$ cat src/rtl/osc_spi_pkg.sv
// Shared definitions for the DAC command-frame SPI link: frame geometry,
// command codes and the receiver state encoding.
package osc_spi_pkg;

  localparam int unsigned DEF_FRAME_BITS  = 24;
  localparam int unsigned DEF_CMD_BITS    = 8;
  localparam int unsigned DEF_SYNC_STAGES = 2;
  localparam int unsigned CNT_W           = 5;

  localparam logic [7:0] SEND_CHANNEL_A = 8'b00110001;

  typedef enum logic [1:0] {
    ST_IDLE  = 2'd0,
    ST_SHIFT = 2'd1,
    ST_CHECK = 2'd2
  } rx_state_e;

endpackage

$ cat src/rtl/spi_frame_rx_if.sv
// Holding-register bus between the SPI frame receiver (master) and its consumer.
interface spi_frame_rx_if
  import osc_spi_pkg::*;
#(
  parameter int unsigned CMD_W  = DEF_CMD_BITS,
  parameter int unsigned DATA_W = DEF_FRAME_BITS - DEF_CMD_BITS
);

  logic [CMD_W-1:0]  cmd_out;
  logic [DATA_W-1:0] data_out;
  logic              frame_valid;
  logic              frame_ack;
  logic              frame_error;
  logic              overrun;

  modport master (
    output cmd_out, data_out, frame_valid, frame_error, overrun,
    input  frame_ack
  );

  modport slave (
    input  cmd_out, data_out, frame_valid, frame_error, overrun,
    output frame_ack
  );

endinterface

$ cat src/rtl/spi_input_sync.sv
// Synchronizer for one asynchronous SPI pin plus a history register that
// yields the synchronized level and single-cycle rise/fall strobes.
module spi_input_sync #(
  parameter int unsigned STAGES = 2
) (
  input  logic clock_in,
  input  logic reset,
  input  logic pin_i,
  output logic level_o,
  output logic rise_c,
  output logic fall_c
);

  logic [STAGES-1:0] sync_q;
  logic              prev_q;

  always_ff @(posedge clock_in) begin
    if (reset) begin
      sync_q <= '0;
      prev_q <= 1'b0;
    end else begin
      sync_q <= {sync_q[STAGES-2:0], pin_i};
      prev_q <= sync_q[STAGES-1];
    end
  end

  assign level_o = sync_q[STAGES-1];
  assign rise_c  = sync_q[STAGES-1] & ~prev_q;
  assign fall_c  = ~sync_q[STAGES-1] & prev_q;

endmodule

$ cat src/rtl/spi_frame_rx.sv
// SPI slave receiver for command+data frames: oversampled pins, bit-count
// validation and a single-entry valid/ack holding register.
module spi_frame_rx
  import osc_spi_pkg::*;
#(
  parameter int unsigned FRAME_BITS  = DEF_FRAME_BITS,
  parameter int unsigned CMD_BITS    = DEF_CMD_BITS,
  parameter int unsigned SYNC_STAGES = DEF_SYNC_STAGES
) (
  input  logic                clock_in,
  input  logic                reset,
  input  logic                spi_cs_in,
  input  logic                spi_clock_in,
  input  logic                spi_data_in,
  spi_frame_rx_if.master      bus
);

  localparam int unsigned DATA_BITS = FRAME_BITS - CMD_BITS;
  localparam logic [CNT_W-1:0] CNT_MAX  = '1;
  localparam logic [CNT_W-1:0] CNT_GOOD = CNT_W'(FRAME_BITS);

  logic cs_level, cs_rise, cs_fall;
  logic sclk_level, sclk_rise, sclk_fall;
  logic data_level, data_rise, data_fall;
  logic unused_edges_c;

  spi_input_sync #(.STAGES(SYNC_STAGES)) u_cs (
    .clock_in(clock_in), .reset(reset), .pin_i(spi_cs_in),
    .level_o(cs_level), .rise_c(cs_rise), .fall_c(cs_fall)
  );

  spi_input_sync #(.STAGES(SYNC_STAGES)) u_sclk (
    .clock_in(clock_in), .reset(reset), .pin_i(spi_clock_in),
    .level_o(sclk_level), .rise_c(sclk_rise), .fall_c(sclk_fall)
  );

  spi_input_sync #(.STAGES(SYNC_STAGES)) u_data (
    .clock_in(clock_in), .reset(reset), .pin_i(spi_data_in),
    .level_o(data_level), .rise_c(data_rise), .fall_c(data_fall)
  );

  assign unused_edges_c = ^{cs_level, sclk_level, sclk_fall, data_rise, data_fall};

  rx_state_e             state_q, state_d;
  logic [CNT_W-1:0]      cnt_q, cnt_d;
  logic [FRAME_BITS-1:0] shift_q, shift_d;
  logic [CMD_BITS-1:0]   cmd_q, cmd_d;
  logic [DATA_BITS-1:0]  data_q, data_d;
  logic                  valid_q, valid_d;
  logic                  error_q, error_d;
  logic                  overrun_q, overrun_d;
  logic                  slot_free;

  always_ff @(posedge clock_in) begin
    if (reset) begin
      state_q   <= ST_IDLE;
      cnt_q     <= '0;
      shift_q   <= '0;
      cmd_q     <= '0;
      data_q    <= '0;
      valid_q   <= 1'b0;
      error_q   <= 1'b0;
      overrun_q <= 1'b0;
    end else begin
      state_q   <= state_d;
      cnt_q     <= cnt_d;
      shift_q   <= shift_d;
      cmd_q     <= cmd_d;
      data_q    <= data_d;
      valid_q   <= valid_d;
      error_q   <= error_d;
      overrun_q <= overrun_d;
    end
  end

  // An ack in the completion cycle frees the slot for the arriving frame.
  always_comb begin
    state_d   = state_q;
    cnt_d     = cnt_q;
    shift_d   = shift_q;
    cmd_d     = cmd_q;
    data_d    = data_q;
    valid_d   = valid_q & ~bus.frame_ack;
    error_d   = 1'b0;
    overrun_d = 1'b0;
    slot_free = ~valid_q | bus.frame_ack;

    case (state_q)
      ST_IDLE: begin
        cnt_d   = '0;
        shift_d = '0;
        if (cs_fall) state_d = ST_SHIFT;
      end
      ST_SHIFT: begin
        if (sclk_rise) begin
          shift_d = {shift_q[FRAME_BITS-2:0], data_level};
          cnt_d   = (cnt_q == CNT_MAX) ? cnt_q : cnt_q + CNT_W'(1);
        end
        if (cs_rise) state_d = ST_CHECK;
      end
      ST_CHECK: begin
        state_d = ST_IDLE;
        if (cnt_q != CNT_GOOD) begin
          error_d = 1'b1;
        end else if (slot_free) begin
          cmd_d   = shift_q[FRAME_BITS-1 -: CMD_BITS];
          data_d  = shift_q[DATA_BITS-1:0];
          valid_d = 1'b1;
        end else begin
          overrun_d = 1'b1;
        end
      end
      default: state_d = ST_IDLE;
    endcase
  end

  assign bus.cmd_out     = cmd_q;
  assign bus.data_out    = data_q;
  assign bus.frame_valid = valid_q;
  assign bus.frame_error = error_q;
  assign bus.overrun     = overrun_q;

endmodule

$ cat src/flat_wrapper.sv
// flat-port wrapper written by rule: the top's interface ports become plain ports
module spi_frame_rx_flat import osc_spi_pkg::*;
#(
  parameter int unsigned FRAME_BITS  = DEF_FRAME_BITS,
  parameter int unsigned CMD_BITS    = DEF_CMD_BITS,
  parameter int unsigned SYNC_STAGES = DEF_SYNC_STAGES
)
  (clock_in, reset, spi_cs_in, spi_clock_in, spi_data_in, bus_cmd_out, bus_data_out, bus_frame_valid, bus_frame_error, bus_overrun, bus_frame_ack);
  spi_frame_rx_if #(.CMD_W(8), .DATA_W(16)) bus_i ();
  input  logic clock_in;
  input  logic reset;
  input  logic spi_cs_in;
  input  logic spi_clock_in;
  input  logic spi_data_in;
  output wire logic [$bits(bus_i.cmd_out)-1:0] bus_cmd_out;
  output wire logic [$bits(bus_i.data_out)-1:0] bus_data_out;
  output wire logic [$bits(bus_i.frame_valid)-1:0] bus_frame_valid;
  output wire logic [$bits(bus_i.frame_error)-1:0] bus_frame_error;
  output wire logic [$bits(bus_i.overrun)-1:0] bus_overrun;
  input wire logic [$bits(bus_i.frame_ack)-1:0] bus_frame_ack;
  assign bus_cmd_out = bus_i.cmd_out;
  assign bus_data_out = bus_i.data_out;
  assign bus_frame_valid = bus_i.frame_valid;
  assign bus_frame_error = bus_i.frame_error;
  assign bus_overrun = bus_i.overrun;
  assign bus_i.frame_ack = bus_frame_ack;
  spi_frame_rx #(.FRAME_BITS(FRAME_BITS), .CMD_BITS(CMD_BITS), .SYNC_STAGES(SYNC_STAGES)) u_core (.clock_in(clock_in), .reset(reset), .spi_cs_in(spi_cs_in), .spi_clock_in(spi_clock_in), .spi_data_in(spi_data_in), .bus(bus_i));
endmodule
$ cat config.mk
export PLATFORM = ihp-sg13g2
export DESIGN_NAME = spi_frame_rx_flat
export DESIGN_NICKNAME = d
export VERILOG_FILES = /design/src/rtl/osc_spi_pkg.sv /design/src/rtl/spi_frame_rx_if.sv /design/src/rtl/spi_input_sync.sv /design/src/rtl/spi_frame_rx.sv /design/src/flat_wrapper.sv
export SDC_FILE = /design/constraint.sdc
export NUM_CORES = 1
export LEC_CHECK = 0
export ABC_AREA = 1
export BUFFER_PORTS_ARGS = -buffer_cell sg13g2_buf_2
export CAP_MARGIN = 20
export CORE_ASPECT_RATIO = 1.25
export CORE_MARGIN = 24
export CORE_UTILIZATION = 46
export CTS_CLUSTER_DIAMETER = 100
export CTS_CLUSTER_SIZE = 4
export DETAILED_ROUTE_END_ITERATION = 10
export GPL_TIMING_DRIVEN = 0
export MAX_ROUTING_LAYER = Metal4
export PLACE_DENSITY = 0.69
export SKIP_LAST_GASP = 1
export SLEW_MARGIN = 10
export SYNTH_ARGS = -nofsm -noshare
export SYNTH_HDL_FRONTEND = slang
export SYNTH_HIERARCHICAL = 1
export SYNTH_SLANG_ARGS = --single-unit
$ cat constraint.sdc
create_clock -name clock_in -period 1 [get_ports clock_in]
set_input_delay 0.1 -clock clock_in [delete_from_list [all_inputs] [get_ports clock_in]]
set_output_delay 0.1 -clock clock_in [all_outputs]
set_load 0.05 [all_outputs]
==> impl_metrics.csv, run 1 <==
group,metric,value,unit
synth,synthesis.area,5416,um^2
worst_hold_path,min_path_type,"input port to flop",
critical_path,crit_path_start,"u_core/state_q[0]$_SDFFE_PP0P_",
global_routing,overflow,0,
critical_path,critical_path.reg2reg.startpoint,"u_core/state_q[0]$_SDFFE_PP0P_",
finish,num_antenna_cells,0,
critical_path,cp_slowest_cell,"dfrbpq_2",
clock_network,clkTransAtPathRegs,0.03,ns
detailed_routing,route.top_layer_used,"Metal4",
global_routing,grt_pass1_wl,14390,um
clock_network,cts.path.max_buffers,2,
detailed_routing,drtPass1Iterations,4,
detailed_routing,remaining_drc_errors,0,
clock_network,worst_skew_pair.late_latency,0.33,ns
place,dpl_cell_area,6287,um^2
floorplan,well_tap_count,0,
detailed_routing,vias_per_cell,4.838,
clock_network,cts_htree_levels,4,
pwr,intPower,4.883,mW
finish,area.growth.synth_to_final,34.57,%
global_routing,grt_usage,7.229,%
floorplan,rows,31,
timing,drv_fanout,1,
timing,final_worst_path_setup_slack,-0.04667,ns
detailed_routing,first_iter_violations,126,
place,gp_congestion,0.6179,
detailed_routing,drt_antenna_net_count,0,
place,dp_hpwl,6290,um
finish,post-route-cell-area,7288,um^2
worst_hold_path,min-delay-start,"reset",
timing,fin_skew,0.005469,ns
detailed_routing,routed_wl,9015,um
pwr,share_comb_of_total_power,2.5,%
critical_path,cp_data_required_time,1.21,ns
timing,hold_viol,0,
clock_network,tritoncts_clock_tree,"built",
timing,grt_setup_unrepaired,"yes",
detailed_routing,detail_route.wirelength.metal2,5223,um
pwr,power_frac_clock,34.8,%
critical_path,crit_path_max_fanout,8,
global_routing,grt_antenna_before_repair,0,
pwr,leakage,301.0,nW
floorplan,design.die.area,24560,um^2
floorplan,ios,33,
timing,final_setup_violating_endpoints,17,
critical_path,crit_path_max_incr_delay,0.20,ns
timing,fmax,955.4,MHz
place,port_buffers,32,
global_routing,first_global_vias,2449,
critical_path,endpoint_kind,"flop",
timing,final.min_clock_period,1.047,ns
clock_network,cts-buffers-inserted,17,
outcome,failed_checks,"max-fanout violations, negative setup slack",
synth,count_of_mapped_cells_out_of_synthesis,329,
finish,num-nets-final,489,
job,cap_violations,0,
critical_path,crit_type,"flop to flop",
pwr,vdd_drop_max,6.155,mV
pwr,p_sw_share,14.84,%
floorplan,die-height,169.3,um
synth,synth-warning-count,7,
pwr,net_switching_power,0.8513,mW
synth,mean_post_synth_cell_area,16.46,um^2
pwr,p_seq_share,62.7,%
critical_path,cp.arrival,1.26,ns
outcome,outcome,"finished with violations",
timing,totalNegativeSetupSlack,-0.5257,ns
critical_path,crit_path_cell_trace,"inv_2, nand2_2, nor3_2, buf_2, nand2_2, buf_4, buf_4, nand2b_1, nor2b_2",
floorplan,starting_utilization_of_the_core_area,47.67,%
pwr,power-per-cell-area,786.9,nW/um^2
detailed_routing,metal3_wirelength,3649,um
global_routing,largest_net_degree_at_the_start_of_global_routing,17,
detailed_routing,wire_per_inst,18.21,um
floorplan,core_area,11360,um^2
pwr,overall_power,5.735,mW
clock_network,tritoncts_num_sinks,66,
clock_network,cts.root.buffer_cell,"buf_4",
timing,max_slew.worst_pin.slew,0.2230,ns
timing,min_period_over_period,104.7,%
detailed_routing,route.vias.total,2395,
timing,timing.max_slew.rel_slack,91.11,%
floorplan,dieWidth,145.1,um
critical_path,worstSetupStartpointType,"flop",
timing,slew_violations,0,
finish,layout-drive-gt1-share,23.84,%
detailed_routing,metal4_length,142,um
[layout make-up]
type,instances,area [um^2]
Fill cell,578,4073
Sequential cell,66,3239
Multi-Input combinational cell,198,1816
Timing Repair Buffer,73,832.8
Tie cell,66,479.0
Clock buffer,17,391.9
Inverter,44,266.7
Buffer,17,186.9
Clock inverter,14,76.20
[state kept, by name, indices dropped and copies added (netlist names), 2 cells and up]
signal,flops
u_core/shift_q,24
u_core/bus.data_out,16
u_core/bus.cmd_out,8
u_core/cnt_q,5
u_core/state_q,2
u_core/u_cs/sync_q,2
u_core/u_data/sync_q,2
u_core/u_sclk/sync_q,2
[cell usage in the layout, fill, tap and decap left out]
| cell | n |
|---|---|
| dlygate4sd3_1 | 4 |
| nor3_1 | 3 |
| a22oi_1 | 24 |
| nor3_2 | 1 |
| inv_4 | 2 |
| nand3_1 | 27 |
| nor2_1 | 29 |
| buf_1 | 27 |
| nand2_2 | 8 |
| nand2b_1 | 27 |
| nor2_2 | 13 |
| nor2b_1 | 23 |
| inv_2 | 9 |
| nand2_1 | 27 |
| inv_1 | 47 |
| buf_4 | 10 |
| dfrbpq_1 | 63 |
| nor4_2 | 1 |
| a21oi_1 | 7 |
| nor2b_2 | 4 |
| o21ai_1 | 3 |
| buf_16 | 2 |
| buf_2 | 41 |
| buf_8 | 23 |
| dfrbpq_2 | 3 |
| a21oi_2 | 1 |
| tiehi | 66 |
[power groups by stage]
stage          combinational [mW]  clock, mW  sequential, mW
2_1_floorplan              0.0790          0            3.63
3_3_place_gp                0.105          0            3.63
3_5_place_dp                0.114          0            3.63
4_1_cts                     0.128       2.05            3.59
5_1_grt                     0.162       2.17            3.59
6_report                    0.143       2.00            3.59
[critical path, delay by kind of cell (launching register included)]
kind          cells  cell delay [ns]
buf+inv           4             0.33
flops             1             0.20
simple gates      5             0.41
[per-layer routing]
metal | vias up | GRT usage, %
Metal1 | 1346 | -
Metal2 | 1020 | 13.80
Metal3 | 29 | 7.723
Metal4 | 0 | 0
Metal5 | - | -
[path summary, 6_finish.rpt]
kind / slack, ns / endpoint / cells past startpoint
setup / recovery: -0.05 / u_core/bus.data_out[15]$_SDFFE_PP0P_ / 9
setup reg to reg: -0.05 / u_core/bus.data_out[15]$_SDFFE_PP0P_ / 9
hold / removal: 0.02 / u_core/cnt_q[1]$_SDFFE_PP0P_ / 3
hold reg to reg: 0.25 / u_core/u_data/sync_q[1]$_SDFF_PP0_ / 2
[stage by stage]
stage          util (%)  std cells  hold slack [ns]  setup slack (ns)
6_report          64.15        495          0.01805          -0.04667
3_3_place_gp      54.18        423           0.2404           -0.1714
2_1_floorplan         -        391           0.1534           0.02637
5_1_grt           64.15        495         0.001232           -0.1361
4_1_cts           61.82        487          0.01039          -0.03905
3_5_place_dp      55.33        441           0.2432           -0.3746
[timing repair]
action / in CTS / in global routing
hold buffers: 4 / 0
setup endpoints to repair: 45 / 46
setup buffers: 11 / 8
resized for setup: 28 / 36
pin swaps: 3 / 1
endpoints found under the hold margin: 5 / 0
No activity file was read; power rests on OpenSTA's default activity.
==> run 2, diff against run 1 <==
- CELL_PAD_IN_SITES_DETAIL_PLACEMENT: default -> 0
- CELL_PAD_IN_SITES_GLOBAL_PLACEMENT: default -> 1
- CORE_UTILIZATION: 46 -> 42
- PLACE_DENSITY: 0.69 -> default
- PLACE_DENSITY_LB_ADDON: default -> 0.1
==> run 2 against run 1 <==
The flow still finishes with violations (max-fanout violations, negative setup slack). Critical path depth is the same. Highest routed layer unchanged. Critical path type unchanged. Die area grew 6.6%. Maximum frequency shrank 4.4%. Largest cell class unchanged. Total power grew 0.47%. Via count grew 1.0%. Core utilization shrank 3.2 points.
==> impl_metrics.csv, run 2 (same netlist as run 1, synthesis figures left out) <==
group,metric,value,unit
outcome,outcome,"finished with violations",
outcome,failed_checks,"max-fanout violations, negative setup slack",
floorplan,design.die.area,26170,um^2
floorplan,ios,33,
pwr,leakage,347.2,nW
detailed_routing,metal3_wirelength,4023,um
critical_path,worst-r2r-setup-slack,-0.09,ns
timing,drv_fanout,1,
critical_path,r2r-end,"u_core/bus.cmd_out[7]$_SDFFE_PP0P_",
critical_path,cpLargestDelayFamily,"simple AND/OR/NAND/NOR gates",
critical_path,crit_path_max_incr_delay,0.19,ns
critical_path,crit_path_start,"u_core/cnt_q[0]$_SDFFE_PP0P_",
finish,footprint_of_the_multi_input_gates,1814,um^2
critical_path,worstPathBufferInverterCount,3,
detailed_routing,drtPass1Iterations,4,
finish,final_cell_mix,"66 x tiehi, 62 x dfrbpq_1, 46 x inv_1, 38 x buf_2, 35 x buf_1",
clock_network,cts_htree_levels,4,
clock_network,cts-buffers-inserted,17,
clock_network,tritoncts_num_sinks,66,
pwr,p_sw_share,15.10,%
floorplan,dieWidth,149.6,um
timing,totalNegativeSetupSlack,-1.641,ns
pwr,power_frac_clock,35.0,%
global_routing,grt_antenna_before_repair,0,
detailed_routing,metal4_length,322,um
worst_hold_path,min_path_type,"input port to flop",
global_routing,grt_usage,7.297,%
finish,area.sequential,3241,um^2
finish,post-route-cell-area,7472,um^2
pwr,share_comb_of_total_power,2.6,%
pwr,net_switching_power,0.8702,mW
floorplan,starting_utilization_of_the_core_area,44.21,%
job,cap_violations,0,
critical_path,endpoint_kind,"flop",
critical_path,cp_slowest_cell,"dfrbpq_2",
clock_network,tritoncts_clock_tree,"built",
critical_path,worstSetupStartpointType,"flop",
pwr,overall_power,5.762,mW
timing,fmax,913.7,MHz
global_routing,first_global_vias,2556,
timing,final.min_clock_period,1.094,ns
critical_path,crit_path_end,"u_core/bus.cmd_out[7]$_SDFFE_PP0P_",
detailed_routing,first_iter_violations,69,
floorplan,rows,32,
timing,holdWs,0.01497,ns
critical_path,crit_type,"flop to flop",
place,gp_congestion,0.5670,
detailed_routing,routed_wl,9497,um
finish,largest_reg_flops,24,
finish,layout-drive-gt1-share,23.35,%
detailed_routing,drt_antenna_net_count,0,
critical_path,crit_path_max_fanout,8,
critical_path,path_depth,9,
timing,max_slew.worst_pin.slew,0.2295,ns
timing,final_setup_violating_endpoints,25,
floorplan,core_area,12250,um^2
floorplan,well_tap_count,0,
timing,slew_violations,0,
global_routing,overflow,0,
critical_path,crit_path_cell_trace,"nor2_2, nand2_2, nor3_2, nand2_2, buf_8, buf_8, buf_16, nand2b_1, nor2b_2",
critical_path,worstRegToRegCells,9,
finish,num_antenna_cells,0,
timing,final_worst_path_setup_slack,-0.09442,ns
finish,n_fill_cell,648,
critical_path,cp_data_required_time,1.22,ns
place,preCtsSetupSlack,-0.4941,ns
pwr,vdd_drop_max,6.552,mV
timing,fin_skew,0.005477,ns
timing,min_period_over_period,109.4,%
floorplan,die-height,175.0,um
clock_network,worst_skew_pair.late_latency,0.34,ns
timing,hold_viol,0,
clock_network,cts.path.max_buffers,2,
finish,num-nets-final,495,
pwr,intPower,4.891,mW
place,dpl_cell_area,6287,um^2
detailed_routing,detail_route.wirelength.metal2,5150,um
detailed_routing,remaining_drc_errors,0,
detailed_routing,route.vias.total,2419,
pwr,p_seq_share,62.4,%
global_routing,grt_pass1_wl,15210,um
critical_path,cp.arrival,1.31,ns
clock_network,clkTransAtPathRegs,0.03,ns
detailed_routing,vias_per_cell,4.828,
timing,grt_setup_unrepaired,"yes",
clock_network,cts.root.buffer_cell,"buf_4",
place,port_buffers,32,
pwr,power-per-cell-area,771.2,nW/um^2
finish,largest-register,"u_core/shift_q",
place,dp_hpwl,6538,um
detailed_routing,wire_per_inst,18.96,um
critical_path,critical_path.reg2reg.startpoint,"u_core/cnt_q[0]$_SDFFE_PP0P_",
finish,area.growth.synth_to_final,37.96,%
global_routing,largest_net_degree_at_the_start_of_global_routing,17,
timing,timing.max_slew.rel_slack,90.85,%
finish,mostFrequentLayoutCell,"tiehi",
[run 2: changes by cell type in the layout (fill, tap and decap cells not counted), moves of 2 or more]
cell	previous run	this run
buf_1	27	35
buf_4	10	2
buf_8	23	30
buf_2	41	38
buf_16	2	4
nor2b_1	23	25
nor2b_2	4	2
[run 2: metrics by stage]
stage               util (%)  cells
global placement       50.25    423
detailed placement     51.32    441
global route           60.99    501
finish                 60.99    501
CTS                    58.38    495
floorplan                  -    391
[run 2: area by class of cell]
| class | count | share of cell area [%] |
|---|---|---|
| Clock buffer | 17 | 5.245 |
| Timing Repair Buffer | 79 | 12.53 |
| Tie cell | 66 | 6.411 |
| Buffer | 17 | 3.400 |
| Multi-Input combinational cell | 198 | 24.28 |
| Sequential cell | 66 | 43.37 |
| Inverter | 44 | 3.740 |
| Clock inverter | 14 | 1.020 |
[run 2: how the worst min path moves through the flow]
stage                                                   from                                  to  slack, ns  cells after the start
after CTS                                              reset        u_core/cnt_q[1]$_SDFFE_PP0P_       0.03                      3
after global routing                                   reset        u_core/cnt_q[1]$_SDFFE_PP0P_       0.02                      3
after floorplan                                        reset    u_core/u_cs/sync_q[0]$_SDFF_PP0_       0.15                      1
final                                                  reset        u_core/cnt_q[1]$_SDFFE_PP0P_       0.01                      3
after global placement    u_core/u_sclk/sync_q[0]$_SDFF_PP0_  u_core/u_sclk/sync_q[1]$_SDFF_PP0_       0.24                      2
after detailed placement  u_core/u_data/sync_q[0]$_SDFF_PP0_  u_core/u_data/sync_q[1]$_SDFF_PP0_       0.24                      2
[run 2: power by group through the flow]
stage / clock network, mW / registers (mW) / logic, mW
floorplan: 0 / 3.63 / 0.0790
global placement: 0 / 3.63 / 0.106
detailed placement: 0 / 3.63 / 0.115
CTS: 2.07 / 3.59 / 0.133
global route: 2.19 / 3.59 / 0.171
finish: 2.02 / 3.59 / 0.150
[run 2: routing by layer]
layer	part of all wire, %	up-vias	global-route usage (%)
Metal1	-	1362	-
Metal2	54	1020	13.04
Metal3	42	37	8.228
Metal4	3.4	0	0.3776
Metal5	0	-	-
[run 2: worst register-to-register path, stage by stage, from the launching register on]
cell	delay (ns)
dfrbpq_2	0.19
nor2_2	0.08
nand2_2	0.07
nor3_2	0.17
nand2_2	0.09
buf_8	0.10
buf_8	0.08
buf_16	0.07
nand2b_1	0.04
nor2b_2	0.10
[run 2: what timing repair did]
action | 4_1_cts | 5_1_grt
hold endpoints to repair | 5 | 0
setup endpoints to repair | 48 | 47
resized for setup | 36 | 40
cloned | 0 | 0
hold buffers | 4 | 0
pin swaps | 4 | 10
setup buffers | 19 | 7
==> run 3, diff against run 2 <==
- MAX_ROUTING_LAYER: Metal4 -> default
- RECOVER_POWER: default -> 25
==> run 3 against run 2 <==
The run still ends with max-fanout violations, negative setup slack unresolved. Final cell count up 0.20%. Combinational power about the same. Highest routed layer unchanged. Clock power about the same. Critical path type unchanged. Maximum frequency down 0.30%. Largest cell class unchanged. First-iteration DRC count down 2.9%. Count of clock-buffer cells in the layout unchanged. Total power about the same. Design area about the same. Sequential power about the same. Flip-flop and latch count unchanged. Hold slack better by 0.0076 ns.
==> impl_metrics.csv, run 3 (same netlist as run 1, synthesis figures left out) <==
group,metric,value,unit
worst_hold_path,min_path_type,"input port to flop",
pwr,leakage,346.3,nW
detailed_routing,first_iter_violations,67,
floorplan,rows,32,
finish,area.growth.synth_to_final,37.82,%
global_routing,first_global_vias,2545,
detailed_routing,drtPass1Iterations,4,
clock_network,cts.root.buffer_cell,"buf_4",
global_routing,globalRoutemetal2Util,12.84,%
timing,max_slew.worst_pin.slew,0.2404,ns
global_routing,grt_busiest_layer,"Metal2",
global_routing,overflow,0,
outcome,outcome,"finished with violations",
timing,fin_skew,0.002488,ns
timing,final_setup_violating_endpoints,25,
clock_network,tritoncts_num_sinks,66,
floorplan,core_area,12250,um^2
floorplan,die-height,175.0,um
finish,n_fill_cell,654,
global_routing,grt_usage,5.262,%
global_routing,grt_antenna_before_repair,0,
global_routing,grt.metal3_usage,8.309,%
finish,final_cell_mix,"66 x tiehi, 63 x dfrbpq_1, 51 x inv_1, 43 x buf_1",
finish,footprint_of_the_multi_input_gates,1818,um^2
detailed_routing,routed_wl,9469,um
critical_path,worstSetupStartpointType,"flop",
detailed_routing,remaining_drc_errors,0,
timing,grt_setup_unrepaired,"yes",
timing,totalNegativeSetupSlack,-1.632,ns
global_routing,gr-usage-metal4,0.3776,%
critical_path,cpLargestDelayFamily,"simple AND/OR/NAND/NOR gates",
clock_network,tritoncts_clock_tree,"built",
outcome,failed_checks,"max-fanout violations, negative setup slack",
timing,holdWs,0.02258,ns
timing,fmax,911.0,MHz
finish,layout-drive-gt1-share,20.92,%
detailed_routing,drt_antenna_net_count,0,
detailed_routing,vias_per_cell,4.767,
finish,mostFrequentLayoutCell,"tiehi",
finish,num-nets-final,496,
floorplan,dieWidth,149.6,um
detailed_routing,wire_per_inst,18.86,um
pwr,overall_power,5.758,mW
finish,largest-register,"u_core/shift_q",
timing,drv_fanout,1,
global_routing,largest_net_degree_at_the_start_of_global_routing,17,
place,gp_congestion,0.4634,
detailed_routing,route.vias.total,2393,
finish,post-route-util,60.93,%
floorplan,starting_utilization_of_the_core_area,44.21,%
clock_network,cts-buffers-inserted,17,
timing,timing.max_slew.rel_slack,90.41,%
finish,largest_reg_flops,24,
timing,final_worst_path_setup_slack,-0.09770,ns
global_routing,grt_pass1_wl,15160,um
pwr,vdd_drop_max,9.770,mV
critical_path,cp.arrival,1.31,ns
job,cap_violations,0,
pwr,power-per-cell-area,771.4,nW/um^2
floorplan,ios,33,
clock_network,worst_skew_pair.late_latency,0.33,ns
critical_path,endpoint_kind,"flop",
floorplan,design.die.area,26170,um^2
critical_path,crit_path_max_fanout,8,
timing,slew_violations,0,
clock_network,cts.path.max_buffers,2,
critical_path,cp_data_required_time,1.21,ns
finish,area.sequential,3239,um^2
floorplan,well_tap_count,0,
timing,hold_viol,0,
critical_path,cp_slowest_cell,"dfrbpq_2",
timing,final.min_clock_period,1.098,ns
critical_path,worstPathBufferInverterCount,3,
clock_network,clkTransAtPathRegs,0.03,ns
finish,num_antenna_cells,0,
timing,min_period_over_period,109.8,%
critical_path,crit_type,"flop to flop",
critical_path,crit_path_cell_trace,"nor2_2, nand2_2, nor3_2, nand2_2, buf_8, buf_8, buf_16, nand2b_1, nor2b_2",
place,port_buffers,32,
clock_network,cts_htree_levels,4,
critical_path,crit_path_max_incr_delay,0.19,ns
place,dp_hpwl,6538,um
run 3: what timing repair did:
item / CTS / global route
setup buffers: 19 / 8
hold buffers: 4 / 0
resized for setup: 36 / 44
pin swaps: 4 / 11
endpoints found under the hold margin: 5 / 0
setup endpoints to repair: 48 / 48
run 3: layout make-up:
cell class	instances	share of cell area, %
Inverter	44	3.622
Multi-Input combinational cell	198	24.36
Sequential cell	66	43.39
Tie cell	66	6.417
Timing Repair Buffer	80	12.74
Buffer	17	3.209
Clock inverter	14	1.021
Clock buffer	17	5.250
run 3: tightest hold or removal path: cells and delay by family:
kind	cells	cell delay [ns]
buffers and inverters	2	0.17
AO/OA/AOI/OAI	1	0.05
run 3: power by group:
part           internal (mW)  total [mW]  switching [mW]
logic                 0.0566       0.150          0.0935
registers               3.59        3.59         0.00464
clock network           1.25        2.02           0.769
run 3: per-stage QoR:
stage                     instance area, um^2  setup slack (ns)  instances
final                                    7464          -0.09770        502
after global routing                     7464           -0.1758        502
after CTS                                7152           -0.1136        495
after detailed placement                 6287           -0.4941        441
after global placement                   6156           -0.3199        423
after floorplan                          5866           0.02637        391
run 3: path summary, 6_finish.rpt:
path | startpoint | to | slack [ns] | cells after the start
setup reg to reg | u_core/cnt_q[0]$_SDFFE_PP0P_ | u_core/bus.cmd_out[7]$_SDFFE_PP0P_ | -0.1 | 9
hold / removal | reset | u_core/cnt_q[1]$_SDFFE_PP0P_ | 0.02 | 3
hold reg to reg | u_core/u_data/sync_q[0]$_SDFF_PP0_ | u_core/u_data/sync_q[1]$_SDFF_PP0_ | 0.25 | 2
setup / recovery | u_core/cnt_q[0]$_SDFFE_PP0P_ | u_core/bus.cmd_out[7]$_SDFFE_PP0P_ | -0.1 | 9
run 3: routing by layer:
| metal | wire length, um | vias to the layer above | part of all wire [%] |
|---|---|---|---|
| Metal3 | 3989 | 26 | 42 |
| Metal5 | 0 | - | 0 |
| Metal1 | - | 1365 | - |
| Metal2 | 5328 | 1002 | 56 |
| Metal4 | 151 | 0 | 1.6 |
